### config.mk
export PLATFORM = ihp-sg13g2
export DESIGN_NAME = sdram_arbiter
export DESIGN_NICKNAME = d
export VERILOG_FILES = /design/src/rtl/sdram_arbiter.sv
export SDC_FILE = /design/constraint.sdc
export NUM_CORES = 1
export LEC_CHECK = 0
export CORE_MARGIN = 18
export CORE_UTILIZATION = 30
export CTS_CLUSTER_SIZE = 6
export DETAILED_ROUTE_END_ITERATION = 8
export DONT_BUFFER_PORTS = 1
export PLACE_DENSITY_LB_ADDON = 0.12
export SYNTH_ARGS = -nofsm -noshare
export SYNTH_HDL_FRONTEND = slang
export SYNTH_SLANG_ARGS = --single-unit
### constraint.sdc
create_clock -name i_clk -period 2 [get_ports i_clk]
set_clock_uncertainty 0.1 [all_clocks]
set_input_delay 0.2 -clock i_clk [delete_from_list [all_inputs] [get_ports i_clk]]
set_output_delay 0.2 -clock i_clk [all_outputs]
set_load 0.01 [all_outputs]
### src/rtl/sdram_arbiter.sv
// Round-robin arbiter for NUM_CH single-word requesters onto the SDRAM controller Avalon-MM s1 port.
// Optional burst lock is enabled by defining SDRAM_ARB_LOCK_EN.
module sdram_arbiter #(
  parameter int unsigned NUM_CH = 5,
  parameter int unsigned ADDR_W = 23,
  parameter int unsigned DATA_W = 32
) (
  input  logic                     i_clk,
  input  logic                     i_rst,
  input  logic [NUM_CH-1:0]        req_read,
  input  logic [NUM_CH-1:0]        req_write,
  input  logic [NUM_CH*ADDR_W-1:0] req_addr,
  input  logic [NUM_CH*DATA_W-1:0] req_writedata,
  output logic [DATA_W-1:0]        req_readdata,
  output logic [NUM_CH-1:0]        req_finished,
  output logic [NUM_CH-1:0]        o_grant,
`ifdef SDRAM_ARB_LOCK_EN
  input  logic [NUM_CH-1:0]        i_lock,
`endif
  output logic [ADDR_W-1:0]        new_sdram_controller_0_s1_address,
  output logic [DATA_W/8-1:0]      new_sdram_controller_0_s1_byteenable_n,
  output logic                     new_sdram_controller_0_s1_chipselect,
  output logic [DATA_W-1:0]        new_sdram_controller_0_s1_writedata,
  output logic                     new_sdram_controller_0_s1_read_n,
  output logic                     new_sdram_controller_0_s1_write_n,
  input  logic [DATA_W-1:0]        new_sdram_controller_0_s1_readdata,
  input  logic                     new_sdram_controller_0_s1_readdatavalid,
  input  logic                     new_sdram_controller_0_s1_waitrequest
);

  localparam int unsigned IdxW = (NUM_CH > 1) ? $clog2(NUM_CH) : 1;

  typedef enum logic [1:0] {StIdle, StIssue, StRdWait, StDone} state_e;

  state_e              state_q, state_d;
  logic [NUM_CH-1:0]   grant_q, grant_d;
  logic [NUM_CH-1:0]   finished_q, finished_d;
  logic [DATA_W-1:0]   readdata_q, readdata_d;
  logic [ADDR_W-1:0]   address_q, address_d;
  logic [DATA_W-1:0]   writedata_q, writedata_d;
  logic                cs_q, cs_d;
  logic                read_n_q, read_n_d;
  logic                write_n_q, write_n_d;
  logic [IdxW-1:0]     last_q, last_d;
  logic                op_wr_q, op_wr_d;
`ifdef SDRAM_ARB_LOCK_EN
  logic                lock_q, lock_d;
`endif

  logic [NUM_CH-1:0]   pend;
  logic                win_valid;
  logic [IdxW-1:0]     win_idx;
  logic [IdxW:0]       cand;
  logic                accept;

  assign accept = cs_q && !new_sdram_controller_0_s1_waitrequest;

  // Scan last+1 .. last (modulo NUM_CH); first pending channel wins.
  always_comb begin
    pend      = req_read | req_write;
    win_valid = 1'b0;
    win_idx   = '0;
    cand      = '0;
    for (int unsigned i = 1; i <= NUM_CH; i++) begin
      cand = {1'b0, last_q} + (IdxW+1)'(i);
      if (cand >= (IdxW+1)'(NUM_CH)) cand = cand - (IdxW+1)'(NUM_CH);
      if (!win_valid && pend[cand[IdxW-1:0]]) begin
        win_valid = 1'b1;
        win_idx   = cand[IdxW-1:0];
      end
    end
`ifdef SDRAM_ARB_LOCK_EN
    if (lock_q && pend[last_q]) win_idx = last_q;
`endif
  end

  always_ff @(posedge i_clk or negedge i_rst) begin
    if (!i_rst) begin
      state_q     <= StIdle;
      grant_q     <= '0;
      finished_q  <= '0;
      readdata_q  <= '0;
      address_q   <= '0;
      writedata_q <= '0;
      cs_q        <= 1'b0;
      read_n_q    <= 1'b1;
      write_n_q   <= 1'b1;
      last_q      <= IdxW'(NUM_CH - 1);
      op_wr_q     <= 1'b0;
`ifdef SDRAM_ARB_LOCK_EN
      lock_q      <= 1'b0;
`endif
    end else begin
      state_q     <= state_d;
      grant_q     <= grant_d;
      finished_q  <= finished_d;
      readdata_q  <= readdata_d;
      address_q   <= address_d;
      writedata_q <= writedata_d;
      cs_q        <= cs_d;
      read_n_q    <= read_n_d;
      write_n_q   <= write_n_d;
      last_q      <= last_d;
      op_wr_q     <= op_wr_d;
`ifdef SDRAM_ARB_LOCK_EN
      lock_q      <= lock_d;
`endif
    end
  end

  always_comb begin
    state_d = state_q;
    unique case (state_q)
      StIdle:   if (win_valid) state_d = StIssue;
      StIssue: begin
        if (accept) begin
          state_d = (op_wr_q || new_sdram_controller_0_s1_readdatavalid) ? StDone : StRdWait;
        end
      end
      StRdWait: if (new_sdram_controller_0_s1_readdatavalid) state_d = StDone;
      StDone:   state_d = StIdle;
      default:  state_d = StIdle;
    endcase
  end

  // Strobes are registered, so the first ISSUE cycle only raises them; accept is judged
  // once they are visible to the controller.
  always_comb begin
    grant_d     = grant_q;
    finished_d  = '0;
    readdata_d  = readdata_q;
    address_d   = address_q;
    writedata_d = writedata_q;
    cs_d        = cs_q;
    read_n_d    = read_n_q;
    write_n_d   = write_n_q;
    last_d      = last_q;
    op_wr_d     = op_wr_q;
`ifdef SDRAM_ARB_LOCK_EN
    lock_d      = lock_q;
`endif
    unique case (state_q)
      StIdle: begin
        if (win_valid) begin
          grant_d     = NUM_CH'(1) << win_idx;
          address_d   = req_addr[32'(win_idx)*ADDR_W +: ADDR_W];
          writedata_d = req_writedata[32'(win_idx)*DATA_W +: DATA_W];
          op_wr_d     = req_write[win_idx];
          last_d      = win_idx;
        end
`ifdef SDRAM_ARB_LOCK_EN
        if (!pend[last_q]) lock_d = 1'b0;
`endif
      end
      StIssue: begin
        if (!cs_q) begin
          cs_d      = 1'b1;
          read_n_d  = op_wr_q;
          write_n_d = !op_wr_q;
        end else if (accept) begin
          cs_d      = 1'b0;
          read_n_d  = 1'b1;
          write_n_d = 1'b1;
          if (op_wr_q) begin
            finished_d = grant_q;
          end else if (new_sdram_controller_0_s1_readdatavalid) begin
            readdata_d = new_sdram_controller_0_s1_readdata;
            finished_d = grant_q;
          end
        end
      end
      StRdWait: begin
        if (new_sdram_controller_0_s1_readdatavalid) begin
          readdata_d = new_sdram_controller_0_s1_readdata;
          finished_d = grant_q;
        end
      end
      StDone: begin
        grant_d = '0;
`ifdef SDRAM_ARB_LOCK_EN
        lock_d  = i_lock[last_q];
`endif
      end
      default: ;
    endcase
  end

  assign req_readdata                           = readdata_q;
  assign req_finished                           = finished_q;
  assign o_grant                                = grant_q;
  assign new_sdram_controller_0_s1_address      = address_q;
  assign new_sdram_controller_0_s1_byteenable_n = '0;
  assign new_sdram_controller_0_s1_chipselect   = cs_q;
  assign new_sdram_controller_0_s1_writedata    = writedata_q;
  assign new_sdram_controller_0_s1_read_n       = read_n_q;
  assign new_sdram_controller_0_s1_write_n      = write_n_q;

endmodule

Yosys cells after proc, flatten, opt, wreduce, memory -nomap -nowiden

Index checks and enable logic that the tools add are counted.

Logic and storage cells: 115
Register bits: 106
Input bits: 321

Shifts and indexed selects: 3
Reduce and logical (&&, ||, !) cells: 20
Bitwise operators: 1
$add $sub $neg: 10
Equal/unequal tests: 9
Multiplexer cells: 49
Multipliers: 1
Order comparisons: 11

Operator list:

| operator              | number |
|---|---|
| $shiftx A160 B9 Y32   | 1 |
| $mux W32              | 4 |
| $shiftx A115 B9 Y23   | 1 |
| $pmux W32 S2          | 1 |
| $mux W3               | 10 |
| $mux W5               | 5 |
| $lt A3 B4 Y1 const B  | 6 |
| $ge A4 B3 Y1 const B  | 5 |
| $pmux W5 S2           | 2 |
| $bmux W1 S3           | 6 |
| $mux W1               | 17 |
| $sub A3 B3 Y3 const B | 5 |
| $ne A2 B2 Y1 const B  | 5 |
| $add A3 B2 Y4 const B | 2 |
| $add A3 B3 Y4 const B | 2 |
| $mul A3 B5 Y8 const B | 1 |
| $pmux W2 S4           | 1 |
| $logic_not A1 Y1      | 6 |
| $mux W2               | 3 |
| $reduce_and A2 Y1     | 3 |
| $logic_and A1 B1 Y1   | 5 |
| $or A5 B5 Y5          | 1 |
| $shl A1 B3 Y5 const A | 1 |
| $add A3 B1 Y4 const B | 1 |
| other kinds (8)       | 10 |

Logic depth before layout (Yosys ltp)

Depth after elaboration: 21
Gate-level depth with buffers: 15
Depth with buffers taken out: 9

Worst setup path after synthesis

No wires, ideal clock.

Path type: register to register
Start: register last_q[0]
End: register writedata_q[8], in the netlist new_sdram_controller_0_s1_writedata[8]
Period minus slack after synthesis: 1.792 ns
Setup time: 0.124 ns
Path buffers: 3
Path slack: 0.208 ns
Required time: 1.776 ns
Stages on the path, launching flop included: 13
Arrival time: 1.568 ns
Cell sequence: dfrbpq_1 > buf_8 > xor2_1 > mux2_1 > o21ai_1 > nand2_2 > a21oi_1 > or2_1 > buf_4 > buf_2 > mux2_1 > nor3_1 > nor3_2

Cells in the longest elaborated chain, start to end: 19

RTL lines:

| what                                                            | RTL line | RTL |
|---|---|---|
| start, declared                                                 | 44       | `logic [IdxW-1:0] last_q, last_d;` |
| start signal, assigned                                          | 88       | `last_q <= IdxW'(NUM_CH - 1);` |
| start signal, assigned                                          | 103      | `last_q <= last_d;` |
| $add A3 B1 Y4                                                   | 65       | `cand = {1'b0, last_q} + (IdxW+1)'(i);` |
| $ge A4 B3 Y1 / $sub A3 B3 Y3 (equally long branches)            | 66       | `if (cand >= (IdxW+1)'(NUM_CH)) cand = cand - (IdxW+1)'(NUM_CH);` |
| $mux W3                                                         | 66       |  |
| $bmux W1 S3                                                     | 67       | `if (!win_valid && pend[cand[IdxW-1:0]]) begin` |
| $mux W1 (not written as such)                                   | 67       |  |
| $mux W1                                                         | 67       |  |
| $logic_not A1 Y1                                                | 67       |  |
| $logic_and A1 B1 Y1                                             | 67       |  |
| [3 not listed]                                                  | -        |  |
| $mux W1                                                         | 67       |  |
| $logic_not A1 Y1                                                | 67       |  |
| $logic_and A1 B1 Y1                                             | 67       |  |
| $mux W1                                                         | 67       |  |
| $logic_not A1 Y1                                                | 67       |  |
| $logic_and A1 B1 Y1                                             | 67       |  |
| $mux W3 / $mux W1 (equally long branches)                       | 67       |  |
| $shiftx A160 B9 Y32 / $reduce_and A2 Y1 (equally long branches) | -        |  |
| end signal, assigned                                            | 99       | `writedata_q <= writedata_d;` |
| end, declared                                                   | 40       | `logic [DATA_W-1:0] writedata_q, writedata_d;` |

Several ways; a longest one is shown, not always the timed one. The select of a mux whose other input is x is not followed.
A chain may end at the register's enable or synchronous reset.

Final worst setup path

Start: register last_q[1]
End: register writedata_q[19], in the netlist new_sdram_controller_0_s1_writedata[19]

Same word-level chain as after synthesis.

==> results.sh <==
export IMPL_worstPathCellList="buf_1, nor3_2, and3_1, a221oi_1, buf_2, a221oi_1, nand3b_1, nand3b_1, buf_4, buf_8, buf_16, nor2_2, buf_8, buf_16, buf_16, a221oi_1, nor3_2"
export IMPL_cts_root_buf="buf_8"
export IMPL_port_buffer_count=0
export IMPL_status="complete, but fails checks"
export IMPL_dp_hpwl_mm=35.8
export IMPL_wl_per_cell_um=42.1
export IMPL_drt_iter0_drc=432
export IMPL_timing_hold_ws_ns=-0.0725
export IMPL_startpoint_type="flip-flop"
export IMPL_antenna_cells=0
export IMPL_slew_headroom_pct=88.4
export IMPL_nets=1413
export IMPL_grt_setup_unrepaired="yes"
export IMPL_hold_class="in2async"
export IMPL_period_share_pct=106
export IMPL_initial_utilization_pct=30.4
export IMPL_ys_top_cells_by_count="147 x mux2_1, 123 x nor3_1, 106 x dfrbpq_1"
export IMPL_area_growth_pct=33.7
export IMPL_arrival_ns=2.21
export IMPL_drt_wl_total_mm=46.2
export IMPL_ant_nets=0
export IMPL_grt_overflow_total=0
export IMPL_clk_pin_slew_ns=0.03
export IMPL_end_kind="flip-flop"
export IMPL_synth_ff_type="dfrbpq_1"
export IMPL_fp_row_count=57
export IMPL_cts_tree="done"
export IMPL_dpl_instance_area_um2=15500
export IMPL_die_y_um=254
export IMPL_syn_inst=841
export IMPL_cts_inserted_buffers=17
export IMPL_drt_first_pass_iters=5
export IMPL_core_area_um2=47000
export IMPL_via_per_inst=6.86
export IMPL_via_count=7516
export IMPL_synth_cell_types=34
export IMPL_crit_slowest_cell="dfrbpq_2"
export IMPL_syn_avg_cell_area_um2=17.0
export IMPL_die_area_um2=64600
export IMPL_synth_top_area_cell="dfrbpq_1"
export IMPL_yosys_warnings=1
export IMPL_worst_slack_ns=-0.128
export IMPL_finalHoldViolCount=46
export IMPL_well_tap_count=0
export IMPL_drc=0
export IMPL_grt_pass1_wl_mm=65.7
export IMPL_synth_area_um2=14300
export IMPL_fp_dieW_um=254
export IMPL_grt_pass1_vias=8072
export IMPL_grt_max_degree=50
export IMPL_clockBufferDepth=2
export IMPL_cts_max_level=4
export IMPL_drive_gt1_share_pct=21.8
export IMPL_required_ns=2.08
export IMPL_setup_viol=57
export IMPL_maxCapViolations=0
export IMPL_synth_area_leaders="dfrbpq_1 36%, mux2_1 19%, nor3_1 7.8%"
export IMPL_critPathMaxFanout=8
export IMPL_ff2ff_setup_slack_ns=-0.13
export IMPL_worstRegToRegCells=17
export IMPL_layout_min_cycle_time_ns=2.13
export IMPL_gp_congestion=0.653
export IMPL_violations="hold timing, fanout limit, setup timing"
export IMPL_ys_seq_area_share_pct=36.4
export IMPL_clk_latency_ns=0.30
export IMPL_fmaxAchievable_mhz=470
export IMPL_cts_num_sinks=106
export IMPL_netlist_area_leader_share_pct=36.4
export IMPL_critPathKind="reg2reg"
export IMPL_synth_seq_cells=106
export IMPL_cpPeakStageDelay_ns=0.20
export IMPL_io_pins=425
export IMPL_grt_usage_pct=9.01
export IMPL_final_area_um2=19100
export IMPL_yosysMostFrequentCell="mux2_1"
export IMPL_antenna_found_initial=0
export IMPL_drv_fanout=1
export IMPL_worst_pin_slew_ns=0.291
export IMPL_finalMaxSlewViolations=0
-- cells in the final DEF (no fill, tap or decap), types with 8 or more instances in the layout --
| master | netlist | routed |
|---|---|---|
| mux2_1 | 147 | 145 |
| buf_1 | 20 | 103 |
| dfrbpq_1 | 106 | 103 |
| dlygate4sd3_1 | 0 | 94 |
| nor3_1 | 123 | 93 |
| nor3_2 | 53 | 83 |
| and2_1 | 66 | 63 |
| a221oi_1 | 63 | 63 |
| or2_1 | 62 | 62 |
| buf_8 | 19 | 43 |
| buf_16 | 0 | 38 |
| buf_2 | 25 | 32 |
| o21ai_1 | 23 | 23 |
| nand2_1 | 22 | 22 |
| buf_4 | 20 | 20 |
| inv_1 | 8 | 14 |
| nor2_1 | 14 | 13 |
| a22oi_1 | 13 | 13 |
| a21oi_1 | 12 | 11 |
| a21o_1 | 8 | 8 |
-- worst paths after layout --
path / startpoint / endpoint
max: last_q[1] / new_sdram_controller_0_s1_writedata[19]
min: i_rst / req_readdata[25]
max reg2reg: last_q[1] / new_sdram_controller_0_s1_writedata[19]
min reg2reg: new_sdram_controller_0_s1_write_n / new_sdram_controller_0_s1_write_n
max in group asynchronous: i_rst / new_sdram_controller_0_s1_address[21]
min in group i_clk: new_sdram_controller_0_s1_readdatavalid / req_readdata[4]
-- logic make-up (layout without fill, tap and decap cells) --
logic type / count (synthesis) / in the layout / share of synthesized area [%]
flops: 106 / 106 / 36.4
other cells: 1 / 4 / 0.0508
simple gates: 372 / 372 / 26.1
mux: 147 / 147 / 18.7
compound gates: 121 / 121 / 10.5
buf+inv: 93 / 345 / 8.13
xor+xnor: 1 / 1 / 0.102
-- metal layers --
metal   global-route usage (%)  vias up  routed length [um]
Metal1                       -     3671                   -
Metal4                   0.127        2                1050
Metal3                    15.5      190               22100
Metal5                       0        -                   0
Metal2                    20.9     3653               23000
-- area by class of cell --
| type | instances | area [um2] |
|---|---|---|
| multi-input cells | 641 | 8180 |
| repair buffers | 313 | 4850 |
| tie cells | 4 | 29.0 |
| clock buffers | 17 | 749 |
| clock inverters | 6 | 32.7 |
| fillers | 2833 | 27900 |
| flip-flops and latches | 106 | 5200 |
| inverters | 9 | 50.8 |
-- worst max-delay path, delay by kind of cell, from the launching register on --
family          cells  cell delay [ns]
compound gates      3             0.36
buf+inv             8             0.69
flops               1             0.20
simple gates        6             0.67
-- metrics by stage --
stage | setup TNS, ns | setup WS (ns) | hold WS, ns | util, % | instances
finish | -5.12 | -0.128 | -0.0725 | 40.7 | 1096
global route | -14.94 | -0.291 | 0.00858 | 40.7 | 1096
CTS | -4.21 | -0.110 | 0.00537 | 39.6 | 1071
detailed placement | -18.33 | -0.447 | 0.201 | 33.0 | 935
global placement | -18.10 | -0.349 | 0.199 | 33.0 | 934
floorplan | 0 | 0.208 | 0.179 | - | 844
-- state kept, by name, summed over array words and instances, names as in the netlist --
name	count
last_q	3
new_sdram_controller_0_s1_address	23
new_sdram_controller_0_s1_chipselect	1
new_sdram_controller_0_s1_read_n	1
new_sdram_controller_0_s1_write_n	1
new_sdram_controller_0_s1_writedata	32
o_grant	5
op_wr_q	1
req_finished	5
req_readdata	32
state_q	2
-- what timing repair did --
action,4_1_cts,5_1_grt
gates resized for setup,83,42
hold buffers,93,1
hold endpoints to repair,119,2
setup endpoints to repair,63,62
pin swaps,22,19
gates cloned,0,0
setup buffers,24,17
Power is left out: the tool's default activity adds up to more than one toggle a clock period on the data nets, which glitch-free logic cannot reach.
